[config.mk]
export PLATFORM = asap7
export DESIGN_NAME = spi_slave_apb_sequencer
export DESIGN_NICKNAME = d
export VERILOG_FILES = /design/src/rtl/spi_slave_pkg.sv /design/src/rtl/spi_slave_sync_fifo.sv /design/src/rtl/spi_slave_apb_sequencer.sv
export SDC_FILE = /design/constraint.sdc
export NUM_CORES = 1
export LEC_CHECK = 0
export ABC_CLOCK_PERIOD_IN_PS = 450
export BUFFER_PORTS_ARGS = -buffer_cell BUFx2_ASAP7_75t_R
export CAP_MARGIN = 5
export CORE_ASPECT_RATIO = 0.75
export CORE_MARGIN = 1.2
export CORE_UTILIZATION = 54
export CORNER = BC
export CTS_BUF_LIST = BUFx2_ASAP7_75t_R
export CTS_CLUSTER_SIZE = 40
export DETAILED_ROUTE_END_ITERATION = 16
export GPL_TIMING_DRIVEN = 0
export PLACE_DENSITY = 0.8
export SLEW_MARGIN = 10
export SYNTH_ARGS = -nofsm -noshare
export SYNTH_HDL_FRONTEND = slang
export SYNTH_SLANG_ARGS = --single-unit
[constraint.sdc]
# times in ps, capacitances in fF
create_clock -name sclk -period 450 [get_ports sclk]
set_input_delay 90 -clock sclk [delete_from_list [all_inputs] [get_ports sclk]]
set_output_delay 90 -clock sclk [all_outputs]
set_load 5 [all_outputs]
[src/rtl/spi_slave_pkg.sv]
// Shared types for the SPI slave APB sequencer: FSM state encoding and err_flags bit positions.
package spi_slave_pkg;

  typedef enum logic [1:0] {
    StIdle,
    StSetup,
    StAccess
  } seq_state_e;

  localparam int unsigned ErrTxUnderflow = 0;
  localparam int unsigned ErrRxOverflow  = 1;
  localparam int unsigned ErrSlverr      = 2;
  localparam int unsigned NumErr         = 3;

endpackage

[src/rtl/spi_slave_sync_fifo.sv]
// Single-clock FIFO with flush; push and pop on a full FIFO in the same cycle both take effect.
module spi_slave_sync_fifo #(
  parameter int unsigned Width = 8,
  parameter int unsigned Depth = 2
) (
  input  logic                         clk_i,
  input  logic                         rst_ni,
  input  logic                         flush_i,
  input  logic                         push_i,
  input  logic [Width-1:0]             wdata_i,
  input  logic                         pop_i,
  output logic [Width-1:0]             rdata_o,
  output logic                         full_o,
  output logic                         empty_o,
  output logic [$clog2(Depth+1)-1:0]   count_o
);

  localparam int unsigned PtrW = $clog2(Depth);
  localparam int unsigned CntW = $clog2(Depth + 1);

  logic [Width-1:0] mem_q [Depth];
  logic [PtrW-1:0]  wr_ptr_q, rd_ptr_q;
  logic [CntW-1:0]  count_q;
  logic             do_push, do_pop;

  assign full_o  = (count_q == CntW'(Depth));
  assign empty_o = (count_q == '0);
  assign count_o = count_q;
  assign rdata_o = mem_q[rd_ptr_q];

  assign do_pop  = pop_i && !empty_o;
  assign do_push = push_i && (!full_o || do_pop);

  always_ff @(posedge clk_i or negedge rst_ni) begin
    if (!rst_ni) begin
      wr_ptr_q <= '0;
      rd_ptr_q <= '0;
      count_q  <= '0;
    end else if (flush_i) begin
      wr_ptr_q <= '0;
      rd_ptr_q <= '0;
      count_q  <= '0;
    end else begin
      if (do_push) wr_ptr_q <= wr_ptr_q + PtrW'(1);
      if (do_pop)  rd_ptr_q <= rd_ptr_q + PtrW'(1);
      count_q <= count_q + CntW'(do_push) - CntW'(do_pop);
    end
  end

  // Storage needs no reset: the head is only consumed while count_q is non-zero.
  always_ff @(posedge clk_i) begin
    if (do_push && !flush_i) mem_q[wr_ptr_q] <= wdata_i;
  end

endmodule

[src/rtl/spi_slave_apb_sequencer.sv]
// Turns the decoded SPI command stream into single-beat APB transfers, with a write buffer
// and a read-prefetch FIFO.
module spi_slave_apb_sequencer
  import spi_slave_pkg::*;
#(
  parameter int unsigned               ADDR_WIDTH     = 12,
  parameter int unsigned               DATA_WIDTH     = 32,
  parameter int unsigned               APB_ADDR_WIDTH = 32,
  parameter logic [APB_ADDR_WIDTH-1:0] BASE_ADDR      = '0,
  parameter int unsigned               FIFO_DEPTH     = 2
) (
  input  logic                      sclk,
  input  logic                      sys_rstn,
  input  logic                      ctrl_rd_wr,
  input  logic [ADDR_WIDTH-1:0]     ctrl_addr,
  input  logic                      ctrl_addr_valid,
  input  logic [DATA_WIDTH-1:0]     ctrl_data_rx,
  input  logic                      ctrl_data_rx_valid,
  output logic [DATA_WIDTH-1:0]     ctrl_data_tx,
  input  logic                      ctrl_data_tx_ready,
  input  logic [15:0]               wrap_length,
  output logic [APB_ADDR_WIDTH-1:0] paddr,
  output logic                      pwrite,
  output logic                      psel,
  output logic                      penable,
  output logic [DATA_WIDTH-1:0]     pwdata,
  input  logic [DATA_WIDTH-1:0]     prdata,
  input  logic                      pready,
  input  logic                      pslverr,
  output logic                      busy,
  output logic [NumErr-1:0]         err_flags
);

  localparam int unsigned Bytes = DATA_WIDTH / 8;
  localparam int unsigned CntW  = $clog2(FIFO_DEPTH + 1);
  localparam int unsigned WbW   = APB_ADDR_WIDTH + DATA_WIDTH;

  function automatic logic [APB_ADDR_WIDTH-1:0] word_to_paddr(input logic [ADDR_WIDTH-1:0] start,
                                                              input logic [15:0] idx);
    logic [APB_ADDR_WIDTH-1:0] word;
    word = APB_ADDR_WIDTH'(start) + APB_ADDR_WIDTH'(idx);
    return BASE_ADDR + word * APB_ADDR_WIDTH'(Bytes);
  endfunction

  function automatic logic [15:0] next_idx(input logic [15:0] idx, input logic [15:0] wrap);
    logic [15:0] inc;
    inc = idx + 16'd1;
    return ((wrap != 16'd0) && (inc == wrap)) ? 16'd0 : inc;
  endfunction

  seq_state_e                state_q, state_d;
  logic [ADDR_WIDTH-1:0]     start_q, start_cur;
  logic [15:0]               idx_q, idx_d, idx_cur;
  logic                      mode_q, mode_cur;
  logic                      cur_wr_q, cur_wr_d;
  logic                      abort_q, abort_d;
  logic [APB_ADDR_WIDTH-1:0] rd_paddr_q, rd_paddr_d, push_paddr;
  logic [NumErr-1:0]         err_q, err_d;

  logic                      complete, pop_wr, push_rd, pop_rd, rx_take, wb_push;
  logic                      wb_full, wb_empty, rd_full, rd_empty;
  logic [CntW-1:0]           wb_count, rd_count, wb_cnt_next, rd_cnt_next;
  logic                      wr_pend, rd_ok, go;
  logic [WbW-1:0]            wb_head;
  logic [DATA_WIDTH-1:0]     rd_head;

  spi_slave_sync_fifo #(.Width(WbW), .Depth(FIFO_DEPTH)) u_wr_buf (
    .clk_i   (sclk),
    .rst_ni  (sys_rstn),
    .flush_i (1'b0),
    .push_i  (wb_push),
    .wdata_i ({push_paddr, ctrl_data_rx}),
    .pop_i   (pop_wr),
    .rdata_o (wb_head),
    .full_o  (wb_full),
    .empty_o (wb_empty),
    .count_o (wb_count)
  );

  spi_slave_sync_fifo #(.Width(DATA_WIDTH), .Depth(FIFO_DEPTH)) u_rd_fifo (
    .clk_i   (sclk),
    .rst_ni  (sys_rstn),
    .flush_i (ctrl_addr_valid),
    .push_i  (push_rd),
    .wdata_i (prdata),
    .pop_i   (pop_rd),
    .rdata_o (rd_head),
    .full_o  (rd_full),
    .empty_o (rd_empty),
    .count_o (rd_count)
  );

  // A new sequence takes effect in the cycle it is strobed.
  always_comb begin
    start_cur  = ctrl_addr_valid ? ctrl_addr : start_q;
    idx_cur    = ctrl_addr_valid ? 16'd0 : idx_q;
    mode_cur   = ctrl_addr_valid ? ctrl_rd_wr : mode_q;
    complete   = (state_q == StAccess) && pready;
    pop_wr     = complete && cur_wr_q;
    push_rd    = complete && !cur_wr_q && !abort_q && !ctrl_addr_valid;
    pop_rd     = ctrl_data_tx_ready && !rd_empty;
    rx_take    = ctrl_data_rx_valid && !mode_cur;
    // Overflow is judged on occupancy alone, independent of a same-cycle drain.
    wb_push    = rx_take && !wb_full;
    push_paddr = word_to_paddr(start_cur, idx_cur);

    idx_d = idx_cur;
    if (rx_take) idx_d = next_idx(idx_cur, wrap_length);
    else if (push_rd) idx_d = next_idx(idx_q, wrap_length);

    err_d = ctrl_addr_valid ? '0 : err_q;
    if (complete && pslverr) err_d[ErrSlverr] = 1'b1;
    if (rx_take && wb_full) err_d[ErrRxOverflow] = 1'b1;
    if (ctrl_data_tx_ready && rd_empty) err_d[ErrTxUnderflow] = 1'b1;
  end

  always_comb begin
    wb_cnt_next = wb_count + CntW'(wb_push) - CntW'(pop_wr);
    rd_cnt_next = ctrl_addr_valid ? '0 : (rd_count + CntW'(push_rd) - CntW'(pop_rd));
    wr_pend     = (wb_cnt_next != '0);
    rd_ok       = mode_cur && (rd_cnt_next < CntW'(FIFO_DEPTH));
    go          = (state_q == StIdle) || complete;

    state_d    = state_q;
    cur_wr_d   = cur_wr_q;
    rd_paddr_d = rd_paddr_q;
    abort_d    = abort_q;

    unique case (state_q)
      StIdle, StAccess: if (go) state_d = (wr_pend || rd_ok) ? StSetup : StIdle;
      StSetup:          state_d = StAccess;
      default:          state_d = StIdle;
    endcase

    // Buffered writes always take precedence over a prefetch read.
    if (go && (wr_pend || rd_ok)) begin
      cur_wr_d = wr_pend;
      if (!wr_pend) rd_paddr_d = word_to_paddr(start_cur, idx_d);
    end

    if (complete) abort_d = 1'b0;
    else if (ctrl_addr_valid && (state_q != StIdle)) abort_d = 1'b1;
  end

  always_ff @(posedge sclk or negedge sys_rstn) begin
    if (!sys_rstn) begin
      state_q    <= StIdle;
      start_q    <= '0;
      idx_q      <= '0;
      mode_q     <= 1'b0;
      cur_wr_q   <= 1'b0;
      abort_q    <= 1'b0;
      rd_paddr_q <= '0;
      err_q      <= '0;
    end else begin
      state_q    <= state_d;
      start_q    <= start_cur;
      idx_q      <= idx_d;
      mode_q     <= mode_cur;
      cur_wr_q   <= cur_wr_d;
      abort_q    <= abort_d;
      rd_paddr_q <= rd_paddr_d;
      err_q      <= err_d;
    end
  end

  // Write address/data come from the buffer head, which only moves when the transfer completes.
  assign psel         = (state_q != StIdle);
  assign penable      = (state_q == StAccess);
  assign pwrite       = psel && cur_wr_q;
  assign paddr        = !psel ? '0 : (cur_wr_q ? wb_head[WbW-1:DATA_WIDTH] : rd_paddr_q);
  assign pwdata       = pwrite ? wb_head[DATA_WIDTH-1:0] : '0;
  assign ctrl_data_tx = rd_empty ? '0 : rd_head;
  assign busy         = psel || !wb_empty;
  assign err_flags    = err_q;

endmodule

# ---- After elaboration in Yosys (flattened, before gate mapping)
# Memory sizes are Yosys's and may differ from the RTL's.
# Cells that the tools add are included.
dict set report word_totals {
  reg_bits 74
  ram_bits 162
  inputBits 100
  out_inout_bits 103
  word_cells 122
  n_memories 2
}
dict set report classes {
  n_addsub 16
  magnitude_cmp 1
  n_eq_ne 7
  n_mux 30
  n_bitwise 1
  reduce_logical 49
}
# name words width read_ports rd_ports_with_merged_regs write_ports line_no
set memory_table {}
lappend memory_table {u_wr_buf.mem_q 2 49 1 0 1 spi_slave_sync_fifo.sv:21} ;# logic [Width-1:0] mem_q [Depth];
lappend memory_table {u_rd_fifo.mem_q 2 32 1 0 1 spi_slave_sync_fifo.sv:21}
# cell count
set ops {}
lappend ops {{$mux W32} 4}
lappend ops {{$mux W16} 5}
lappend ops {{$add A12 B16 Y17} 2}
lappend ops {{$add A16 B1 Y16 const B} 2}
lappend ops {{$eq A16 B16 Y1} 2}
lappend ops {{$logic_and A1 B1 Y1} 22}
lappend ops {{$reduce_bool A16 Y1} 1}
lappend ops {{$reduce_bool A2 Y1} 8}
lappend ops {{$mux W1} 15}
lappend ops {{$mux W12} 1}
lappend ops {{$add A2 B1 Y2} 4}
lappend ops {{$logic_not A1 Y1} 8}
lappend ops {{$sub A2 B1 Y2} 4}
lappend ops {{$eq A2 B2 Y1 const B} 3}
lappend ops {{$logic_not A2 Y1} 3}
lappend ops {{$mux W2} 3}
lappend ops {{$logic_or A1 B1 Y1} 5}
lappend ops {{$add A1 B1 Y1 const B} 4}
lappend ops {{$pmux W2 S2} 1}
lappend ops {{$mux W3} 1}
lappend ops {{$eq A2 B1 Y1 const B} 1}
lappend ops {{$lt A2 B2 Y1 const B} 1}
lappend ops {{$ne A2 B2 Y1 const B} 1}
lappend ops {{$reduce_and A2 Y1} 1}
lappend ops {{2 further kinds} 2}

# ---- Depth between registers and ports, before layout
# Gate-level depths: netlist of the first run.
dict set report depth {
  ltp_word 14
  ltp_mapped 22
  mapped_depth_nobuf 17
}

# ---- Cells and area by module
# A second synthesis of the first run with hierarchy kept.
dict set report unflattened {
  hier_cells 1994
  hier_area_um2 246.548
}
# module instances cells_per_inst area_each_um2 seq_area_each_um2
set by_module_without_submodules {}
lappend by_module_without_submodules {spi_slave_apb_sequencer 1 952 110.575 20.091}
lappend by_module_without_submodules {{spi_slave_sync_fifo (u_wr_buf)} 1 665 89.200 38.841}
lappend by_module_without_submodules {{spi_slave_sync_fifo (u_rd_fifo)} 1 377 46.773 20.179}

# ---- Least setup slack after synthesis of the first run
# OpenSTA, ideal clock, no wires.
dict set report synth_timing {
  path_kind {register -> register}
  start {register idx_q[2]}
  end {register rd_paddr_q[16]}
  t_arrival_ps 474.2
  t_required_ps 435.4
  setup_slack_ps -38.9
  path_stages_with_launch 21
  n_path_buf 3
  path_cell_list {DFFASRHQNx1 -> BUFx6f -> OR5x1 -> BUFx6f -> OR3x2 -> OR3x1 -> XNOR2x2 -> AND4x1 -> BUFx2 -> AO211x2 -> AOI211x1 -> OR3x1 -> FAx1 -> INVx1 -> OA31x2 -> OA31x2 -> AO31x2 -> AO21x1 -> AO21x1 -> AOI22x1 -> OA21x2}
}
dict set report synth_via {
  elab_chain_cells 7
  elab_cells_between_ends 12
  cone_classes {add/sub (3); eq/ne (2); mux (5); reduce/logical (2)}
}
# item line_no
set synth_lines {}
lappend synth_lines {{start: declaration} spi_slave_apb_sequencer.sv:53} ;# logic [15:0] idx_q, idx_d, idx_cur;
lappend synth_lines {{start signal: assignment} spi_slave_apb_sequencer.sv:158} ;# idx_q <= idx_d;
lappend synth_lines {{$add A16 B1 Y16 / $mux W16 (equally long branches)} {spi_slave_apb_sequencer.sv:47, spi_slave_apb_sequencer.sv:96}}
lappend synth_lines {{$eq A16 B16 Y1 / $add A16 B1 Y16 (equally long branches)} {spi_slave_apb_sequencer.sv:48, spi_slave_apb_sequencer.sv:47}}
lappend synth_lines {{$logic_and A1 B1 Y1 / $eq A16 B16 Y1 (equally long branches)} spi_slave_apb_sequencer.sv:48} ;# return ((wrap != 16'd0) && (inc == wrap)) ? 16'd0 : inc;
lappend synth_lines {{$mux W16 / $logic_and A1 B1 Y1 (equally long branches)} spi_slave_apb_sequencer.sv:48}
lappend synth_lines {{$mux W16 (on tied branches)} {spi_slave_apb_sequencer.sv:109, spi_slave_apb_sequencer.sv:48}}
lappend synth_lines {{$mux W16 (*)} spi_slave_apb_sequencer.sv:108} ;# if (rx_take) idx_d = next_idx(idx_cur, wrap_length);
lappend synth_lines {{named net idx_d[1]} spi_slave_apb_sequencer.sv:53}
lappend synth_lines {{$add A12 B16 Y17 (*)} spi_slave_apb_sequencer.sv:41} ;# word = APB_ADDR_WIDTH'(start) + APB_ADDR_WIDTH'(idx);
lappend synth_lines {{end signal: assignment} spi_slave_apb_sequencer.sv:162} ;# rd_paddr_q <= rd_paddr_d;
lappend synth_lines {{end: declaration} spi_slave_apb_sequencer.sv:57} ;# logic [APB_ADDR_WIDTH-1:0] rd_paddr_q, rd_paddr_d, push_paddr;
# Mark *: on every way through the listed nets, which the timed path passes. The rest lies on a longest branch.
# A chain may end at the register's enable or synchronous reset.

# ---- Worst setup path after layout of the first run
dict set report layout_timing {
  start {register idx_q[3]}
  end {register rd_paddr_q[16]}
}
# The elaborated chain is that of the path after synthesis.

==> results.toml, run 1 <==
[die]
placementRows = 61
die_h_microns = 19.14
die_w_microns = 24.71
coreArea_sq_um = 366.4
ioPinCount = 203
dieArea_sq_um = 472.9
initial_core_util_pct = 55.03

[routing]
drt-initial-drc-count = 310
first_pass_iters = 4
wl_m4_microns = 610
num_vias = 16060
routedWlPerCell_microns = 2.318
wirelength_microns = 4844
vias_per_cell = 7.682
m2Wirelength_microns = 1825
drc = 0
ant_nets = 0
wl_m3_microns = 2202

[cells_and_area]
fin_cells = 2090
drive_gt1_share_pct = 43.19
nNetsFinal = 2044
area_growth_pct = 13.73
n_fill_cell = 1951
finish.instance_area_sq_um = 229.3
num_antenna_cells = 0
multi_input_area_sq_um = 114.9
regArea_sq_um = 70.36
fin_util_pct = 62.59

[yosys]
synth-seq-cells = 223
ys_types = 49
synthCells = 1619
synth_area_sq_um = 201.6
synth_top_area_cell = "DFFHQNx1"
syn_avg_cell_area_sq_um = 0.1245
ys.flop_type = "DFFHQNx1"
yosysSeqAreaShare_pct = 34.90
async_reset_ff_share_pct = 27.35
synth.area.top_cells = "DFFHQNx1 23%, DFFASRHQNx1 11%, AO21x1 8.7%"
synth.top_cell.area_share_pct = 23.43
ys_warn_count = 1

[worst_setup_path]
path_cells = "BUFx6f -> OR5x1 -> BUFx6f -> OR3x2 -> AO33x2 -> AO221x1 -> OR4x1 -> OR5x1 -> BUFx6f -> AND3x2 -> OR3x1 -> FAx1 -> INVx1 -> OA31x2 -> OA31x2 -> AO31x2 -> AO21x2 -> AO21x2 -> AOI22x1 -> OA21x2"
critPathLaunchType = "flop"
path_max_fanout = 7
worstPathRequired_ps = 504
crit_arrival_ps = 553
end_kind = "flop"
worst_path_most_repeated_cell = "BUFx6f"
crit_family = "compound AO/OA/AOI/OAI gates"
max_stage_delay_ps = 45
crit_buf_inv = 4
path_class = "reg2reg"
crit_slowest_cell = "DFFASRHQNx1"

[place]
io_buffers = 185
dpl_cell_area_sq_um = 222.0
place_inst = 2000
dpl.hpwl_microns = 3694
dp_slack_ps = -93.80
gp_congestion = 0.6076

[global_route]
grt_use_m2_pct = 29.49
grt_pass1_wl_microns = 7415
grt_use_m4_pct = 3.340
grt_usage_pct = 11.97
gr-max-usage-layer = "M2"
grt_max_degree = 62
grt_pass1_vias = 14470
m3_usage_pct = 22.72
overflow = 0

[flow_run]
maxCapViolCount = 0

[clock_tree]
cts-root-buf = "BUFx2"
hold_buffers = 0
path_clk_slew_ps = 22
numCtsBuffers = 39
cts.htree.levels = 2
clock_latency_ps = 73
cts_tree = "done"
clock_path_buffers = 3
cts.sinks = 223

[sta]
drv_slew = 0
rsz0062_at_grt = "yes"
timing.final.ws_setup_ps = -48.65
max_freq_ghz = 2.005
post-route-min-period_ps = 498.6
maxSlewHeadroom_pct = 15.14
worst_pin_slew_ps = 271.6
min_period_over_period_pct = 110.8
setup_viol = 12
skew_ps = 9.277
final-hold-violation-count = 0

[pwr]
pwr_density_cell_nw_per_um2 = 14760
p_leak_uw = 0.1491
vdd.ir_drop.worst_mv = 4.812

[status]
outcome = "complete, but fails checks"
failed_checks = "negative setup slack"

[hold_path]
hp-class = "in2reg"
==> synth_stat cells, drive strengths merged, types with 8 or more instances <==
cell	count
OAI22	8
OR4	14
AO21	200
AO32	14
OR2	38
AND2	135
XNOR2	47
OA21	70
INV	146
OR3	49
BUF	136
NOR2	108
AO22	8
OA211	95
DFFHQN	162
XOR2	23
AND3	28
DFFASRHQN	61
AOI21	15
AOI211	8
AND4	20
NAND2	146
OAI21	22
NOR3	9
==> final cells by class <==
class | count | area share (%)
multi-input cells | 1112 | 50.12
plain buffers | 134 | 4.450
repair buffers | 211 | 6.898
inverters | 146 | 2.785
flip-flops and latches | 223 | 30.68
well taps | 122 | 1.551
clock buffers | 54 | 1.717
clock inverters | 12 | 0.3497
tie cells | 76 | 1.450
==> sequential cells by signal, indices dropped and copies added, names as in the netlist <==
signal / cells
state_q: 2
u_wr_buf.count_o: 2
rd_paddr_q: 17
u_wr_buf.mem_q: 98
u_rd_fifo.rd_ptr_q: 1
u_rd_fifo.count_o: 2
u_rd_fifo.mem_q: 64
cur_wr_q: 1
u_rd_fifo.wr_ptr_q: 1
idx_q: 16
u_wr_buf.wr_ptr_q: 1
abort_q: 1
mode_q: 1
start_q: 12
err_flags: 3
u_wr_buf.rd_ptr_q: 1
==> routing by layer <==
| metal | vias up | share of wire, % |
|---|---|---|
| M7 | - | 0 |
| M6 | 0 | 0 |
| M5 | 2 | 4.2 |
| M4 | 231 | 13 |
| M3 | 1166 | 45 |
| M2 | 8633 | 38 |
| M1 | 6023 | - |
==> report_power, final <==
| group | internal [uW] | leakage [uW] | switching (uW) |
|---|---|---|---|
| sequential | 1150 | 0.0315 | 164 |
| clock | 167 | 0.00285 | 286 |
| combinational | 779 | 0.115 | 842 |
| total | 2090 | 0.149 | 1290 |
==> worst paths after layout <==
| path | depth (start not counted) | slack (ps) | startpoint | endpoint |
|---|---|---|---|---|
| worst max-delay path | 20 | -49 | idx_q[3] | rd_paddr_q[16] |
| worst min-delay path | 2 | 29 | ctrl_data_rx[14] | u_wr_buf.mem_q[0][14] |
| worst max register to register | 20 | -49 | idx_q[3] | rd_paddr_q[16] |
| worst min register to register | 1 | 36 | u_wr_buf.mem_q[1][47] | u_wr_buf.mem_q[1][47] |
| max in group asynchronous | 1 | 330 | sys_rstn | start_q[4] |
| min in group asynchronous | 1 | 43 | sys_rstn | start_q[10] |
==> through the flow <==
| step | hold WS [ps] | setup TNS (ps) | power, uW |
|---|---|---|---|
| final | 28.74 | -394.7 | 3385 |
| after global routing | 20.56 | -531.5 | 3496 |
| after CTS | 24.11 | -459.8 | 3386 |
| after detailed placement | 35.34 | -858.6 | 2946 |
| after global placement | 35.10 | -843.7 | 2929 |
| after floorplan | 34.38 | -102.7 | 2632 |
==> kinds of logic after synthesis <==
kind of cell               share of synthesized area, %
and+or+nand+nor                                   25.48
AOI/OAI and AO/OA                                 25.24
buffers and inverters                             8.265
DFF                                               34.90
xor gates and xnor gates                          5.582
adders and majority gates                        0.4917
other                                           0.04338
==> cell usage in the layout (no fill, tap or decap), types with 14 or more instances in the layout <==
| cell type | n |
|---|---|
| OA211x2 | 95 |
| OAI21x1 | 22 |
| XNOR2x2 | 45 |
| OR2x2 | 37 |
| AOI21x1 | 15 |
| INVx1 | 147 |
| DFFASRHQNx1 | 61 |
| XOR2x2 | 23 |
| TIELOx1 | 15 |
| AO21x1 | 196 |
| BUFx3 | 27 |
| TIEHIx1 | 61 |
| OA21x2 | 70 |
| AND2x2 | 133 |
| AO32x1 | 14 |
| NAND2x1 | 146 |
| OR3x1 | 45 |
| NOR2x1 | 108 |
| AND3x1 | 27 |
| DFFHQNx1 | 162 |
| AND4x1 | 19 |
| BUFx2 | 365 |
==> repair_timing <==
item	4_1_cts	5_1_grt
setup buffers	15	11
endpoints found under the setup margin	13	14
endpoints found under the hold margin	0	0
resized for setup	8	8
pin swaps	13	16
Note: power is estimated with default switching activity, not from simulation.
==> run 2, diff against run 1 <==
--- a/config.mk
+++ b/config.mk
@@ -10,14 +10,16 @@
 export CAP_MARGIN = 5
 export CORE_ASPECT_RATIO = 0.75
 export CORE_MARGIN = 1.2
-export CORE_UTILIZATION = 54
+export CORE_UTILIZATION = 55
 export CORNER = BC
 export CTS_BUF_LIST = BUFx2_ASAP7_75t_R
 export CTS_CLUSTER_SIZE = 40
 export DETAILED_ROUTE_END_ITERATION = 16
 export GPL_TIMING_DRIVEN = 0
-export PLACE_DENSITY = 0.8
+export PLACE_DENSITY_LB_ADDON = 0.08
 export SLEW_MARGIN = 10
 export SYNTH_ARGS = -nofsm -noshare
 export SYNTH_HDL_FRONTEND = slang
+export SYNTH_HIERARCHICAL = 1
+export SYNTH_MINIMUM_KEEP_SIZE = 0
 export SYNTH_SLANG_ARGS = --single-unit
==> results.toml, run 2 <==
[cells_and_area]
n_fill_cell = 2446
fin_cells = 2561
final_cell_mix = "342 x BUFx2, 232 x OA21x2, 209 x INVx1, 192 x DFFHQNx1, 156 x NAND2x1"
top_register = "u_wr_buf/mem_q"
final_common_cell = "BUFx2"
largest_reg_flops = 128
top_regs = "u_wr_buf/mem_q (128), u_rd_fifo/mem_q (64), rd_paddr_q (17)"
drive_gt1_share_pct = 45.49
num_antenna_cells = 0
nNetsFinal = 2492
area_growth_pct = 14.87

[global_route]
overflow = 0
grt_pass1_wl_microns = 9363
grt_max_degree = 62
grt_pass1_vias = 17770
grt_usage_pct = 12.99

[worst_setup_path]
path_class = "reg2reg"
critPathLaunchType = "flop"
crit_arrival_ps = 547
end_kind = "flop"
path_max_fanout = 7
worstPathRequired_ps = 511

[clock_tree]
hold_buffers = 0
cts_tree = "done"
cts-root-buf = "BUFx2"
clock_latency_ps = 77
path_clk_slew_ps = 20
clock_path_buffers = 3
cts.htree.levels = 2
cts.sinks = 253
numCtsBuffers = 45

[pwr]
pwr_density_cell_nw_per_um2 = 12400
vdd.ir_drop.worst_mv = 3.527
p_leak_uw = 0.1897

[sta]
max_freq_ghz = 2.061
timing.final.ws_setup_ps = -35.32
post-route-min-period_ps = 485.3
setup_viol = 13
timing.setup.tns_ps = -223.0
final-hold-violation-count = 0
skew_ps = 7.158
drv_slew = 0
rsz0062_at_grt = "yes"
worst_pin_slew_ps = 274.1
maxSlewHeadroom_pct = 14.36
min_period_over_period_pct = 107.8

[die]
die_w_microns = 26.84
placementRows = 67
coreArea_sq_um = 440.6
dieArea_sq_um = 556.5
ioPinCount = 203
die_h_microns = 20.73
initial_core_util_pct = 55.94

[place]
io_buffers = 195
place_inst = 2413
gp_congestion = 0.6081
dpl.hpwl_microns = 4575

[routing]
wirelength_microns = 6213
drt-initial-drc-count = 421
first_pass_iters = 5
vias_per_cell = 7.672
routedWlPerCell_microns = 2.426
drc = 0
num_vias = 19650
ant_nets = 0

[yosys]
syn_avg_cell_area_sq_um = 0.1237
synth_area_sq_um = 246.5
ys_warn_count = 34
synthCells = 1993

[flow_run]
maxCapViolCount = 0

[hold_path]
hp-class = "in2reg"

[status]
failed_checks = "negative setup slack"
outcome = "complete, but fails checks"
-- run 2: cell types whose count changed in the layout (fill, tap and decap cells not counted), moves of 64 or more --
cell,before,now
AND3x1,27,101
AO21x1,196,100
AO21x2,4,72
BUFx3,27,91
OA211x2,95,17
OA21x2,70,232
OR3x1,45,139
-- run 2: what timing repair did --
action	4_1_cts	5_1_grt
resized for setup	23	9
pin swaps	43	32
cloned	1	0
setup buffers	50	18
setup endpoints to repair	12	15
-- run 2: area by class of cell --
| class | count | area [sq um] | area share, % |
|---|---|---|---|
| multi-input cells | 1364 | 143.6 | 50.72 |
| flip-flops and latches | 253 | 79.11 | 27.94 |
| repair buffers | 264 | 20.81 | 7.349 |
| plain buffers | 153 | 16.10 | 5.686 |
| inverters | 215 | 9.594 | 3.389 |
| clock buffers | 67 | 4.884 | 1.725 |
| tie cells | 95 | 4.155 | 1.468 |
| well taps | 134 | 3.907 | 1.380 |
| clock inverters | 16 | 0.9477 | 0.3348 |
-- run 2: per-stage QoR --
stage                     power, uW  setup slack, ps  hold slack (ps)  utilization, %  cell area [sq um]
after floorplan                2693           -20.68            37.16               -              252.1
after global placement         2967           -79.81            38.40           61.34              270.2
after detailed placement       2981           -82.57            38.85           61.34              270.2
after CTS                      3510           -32.89            20.66           63.90              281.5
after global routing           3621           -44.71            17.51           64.26              283.1
final                          3510           -35.32            26.47           64.26              283.1
-- run 2: worst paths after layout --
| path | end | depth (start not counted) | from | slack [ps] |
|---|---|---|---|---|
| worst min-delay path | err_flags[0] | 2 | ctrl_data_tx_ready | 26 |
| worst max register to register | rd_paddr_q[12] | 19 | idx_q[3] | -35 |
| worst max-delay path | rd_paddr_q[12] | 19 | idx_q[3] | -35 |
| max in group asynchronous | idx_q[13] | 1 | sys_rstn | 337 |
| worst min register to register | rd_paddr_q[18] | 1 | rd_paddr_q[18] | 39 |
| min in group asynchronous | idx_q[2] | 1 | sys_rstn | 34 |
-- run 2: report_power, final --
| part | switching, uW | internal (uW) |
|---|---|---|
| clock | 337 | 205 |
| sequential | 144 | 1220 |
| combinational | 811 | 788 |
-- run 2: layer usage --
| layer | part of all wire, % | track usage [%] | wire (microns) |
|---|---|---|---|
| M7 | 0 | 0 | 0 |
| M6 | 0.016 | 0 | 1 |
| M5 | 3.3 | 2.976 | 206 |
| M4 | 13 | 3.928 | 793 |
| M3 | 45 | 24.52 | 2797 |
| M2 | 39 | 32.02 | 2413 |
-- run 2: worst max-delay path, cell delays in order (launching register included) --
cell,delay [ps]
DFFASRHQNx1,41
BUFx3,19
OR4x1,35
BUFx3,22
NOR3x1,19
OR3x2,20
BUFx3,14
XNOR2x2,26
AND5x2,23
AND5x2,25
OR4x1,30
NAND2x1,16
FAx1,27
AO22x1,25
AO32x1,22
AO221x1,24
AND2x2,17
OA211x2,22
XNOR2x2,21
AO21x1,13
==> run 3, diff against run 2 <==
==> constraint.sdc (replaced) <==
# times in ps, capacitances in fF
create_clock -name sclk -period 450 [get_ports sclk]
set_input_delay 45 -clock sclk [delete_from_list [all_inputs] [get_ports sclk]]
set_output_delay 45 -clock sclk [all_outputs]
set_load 5 [all_outputs]
==> results.toml, run 3 (synthesis results as in run 2) <==
[pwr]
internal-power_uw = 2219
pwr_density_cell_nw_per_um2 = 11960
total_power_uw = 3491
p_seq_share_pct = 39.3
vdd.ir_drop.worst_mv = 3.903
power_frac_clock_pct = 14.3
power.switching_uw = 1272
comb_power_share_pct = 46.4
switching_share_pct = 36.43
p_leak_uw = 0.1929

[global_route]
grt_usage_pct = 12.84
grt_pass1_wl_microns = 9365
grt_max_degree = 62
overflow = 0
grt_pass1_vias = 17960

[die]
die_w_microns = 26.84
placementRows = 67
coreArea_sq_um = 440.6
die_h_microns = 20.73
dieArea_sq_um = 556.5
ioPinCount = 203
initial_core_util_pct = 55.94

[clock_tree]
numCtsBuffers = 44
clock_path_buffers = 3
cts-root-buf = "BUFx2"
clock_latency_ps = 76
cts.htree.levels = 2
cts_tree = "done"
path_clk_slew_ps = 21
cts.sinks = 253

[cells_and_area]
drive_gt1_share_pct = 47.99
nNetsFinal = 2640
area_growth_pct = 18.47
num_antenna_cells = 0
final_cell_mix = "515 x BUFx2, 232 x OA21x2, 210 x INVx1, 192 x DFFHQNx1, 156 x NAND2x1"
top_regs = "u_wr_buf/mem_q (128), u_rd_fifo/mem_q (64), rd_paddr_q (17)"
top_register = "u_wr_buf/mem_q"
largest_reg_flops = 128
final_common_cell = "BUFx2"

[worst_setup_path]
crit_slowest_cell = "DFFASRHQNx1"
worst_path_most_repeated_cell = "OR4x1"
critPathLaunchType = "flop"
crit_family = "simple AND/OR/NAND/NOR gates"
worstPathRequired_ps = 510
max_stage_delay_ps = 42
end_kind = "flop"
crit_buf_inv = 3
path_cells = "BUFx3 -> OR4x1 -> BUFx6f -> BUFx12f -> OR4x1 -> NAND2x2 -> XNOR2x2 -> AND5x2 -> AND5x2 -> OR4x1 -> NAND2x1 -> FAx1 -> OR2x2 -> AO32x1 -> AO221x1 -> AND2x2 -> OA211x2 -> XNOR2x2 -> AO21x1"
path_max_fanout = 5
path_class = "reg2reg"
crit_arrival_ps = 552

[place]
dpl.hpwl_microns = 4441
io_buffers = 195
gp_congestion = 0.6148

[routing]
m2Wirelength_microns = 2416
wirelength_microns = 6162
wl_m4_microns = 717
ant_nets = 0
vias_per_cell = 7.484
drt-initial-drc-count = 348
wl_m3_microns = 2821
drc = 0
first_pass_iters = 5
num_vias = 20190
routedWlPerCell_microns = 2.285
top_layer = "M6"

[sta]
timing.final.ws_setup_ps = -42.27
worst_pin_slew_ps = 243.8
rsz0062_at_grt = "yes"
skew_ps = 9.705
final-hold-violation-count = 0
maxSlewHeadroom_pct = 23.81
post-route-min-period_ps = 492.3
fin_worst_hold_slack_ps = 7.868
min_period_over_period_pct = 109.4
max_freq_ghz = 2.031
drv_slew = 0
setup_viol = 10

[status]
failed_checks = "negative setup slack"
outcome = "complete, but fails checks"

[flow_run]
maxCapViolCount = 0

[hold_path]
hp-class = "in2reg"
-- run 3: metrics by stage --
stage,setup TNS [ps],utilization (%),setup WS [ps],area (sq um),instances
after floorplan,-34.13,-,-13.92,251.6,2084
after global placement,-612.0,61.23,-71.27,269.7,2413
after detailed placement,-649.9,61.23,-73.01,269.7,2413
after CTS,-161.8,65.67,-33.89,289.3,2665
after global routing,-265.4,66.27,-45.15,292.0,2697
final,-226.6,66.27,-42.27,292.0,2697
-- run 3: path summary, 6_finish.rpt --
| kind | start | to | slack (ps) | depth (start not counted) |
|---|---|---|---|---|
| max | idx_q[3] | rd_paddr_q[12] | -42 | 19 |
| min | ctrl_addr[10] | start_q[10] | 8 | 4 |
| max reg2reg | idx_q[3] | rd_paddr_q[12] | -42 | 19 |
| min reg2reg | state_q[0] | state_q[1] | 39 | 1 |
| max in group asynchronous | sys_rstn | u_wr_buf/count_o[0] | 376 | 2 |
| min in group asynchronous | sys_rstn | idx_q[4] | 8 | 2 |
-- run 3: worst reg2reg max path, stage delays in order (launching register included) --
cell,delay (ps)
DFFASRHQNx1,42
BUFx3,18
OR4x1,38
BUFx6f,22
BUFx12f,15
OR4x1,32
NAND2x2,17
XNOR2x2,28
AND5x2,16
AND5x2,23
OR4x1,31
NAND2x1,17
FAx1,28
OR2x2,24
AO32x1,26
AO221x1,27
AND2x2,17
OA211x2,23
XNOR2x2,21
AO21x1,13
-- run 3: power groups by stage --
stage,Clock (uW),Sequential (uW),Combinational (uW)
finish,500,1370,1620
global route,538,1380,1680
CTS,505,1370,1610
detailed placement,0,1400,1570
global placement,0,1400,1560
floorplan,0,1390,1300
-- run 3: repair_timing --
action	4_1_cts	5_1_grt
endpoints found under the setup margin	10	13
hold endpoints to repair	146	32
cloned	1	0
pin swaps	35	29
setup buffers	39	9
resized for setup	17	8
hold buffers	142	25
-- run 3: layer usage --
layer / GRT usage (%) / up-vias
M7: 0 / -
M6: 0 / 0
M5: 2.933 / 2
M4: 3.717 / 218
M3: 24.51 / 1481
M2: 31.54 / 10750
M1: - / 7739
-- run 3: area by class of cell --
class	count	area (sq um)
plain buffers	156	16.17
clock buffers	62	4.520
clock inverters	8	0.4811
fillers	2387	148.6
inverters	215	9.579
multi-input cells	1364	143.1
flip-flops and latches	253	79.11
well taps	134	3.907
tie cells	95	4.155
repair buffers	410	30.91
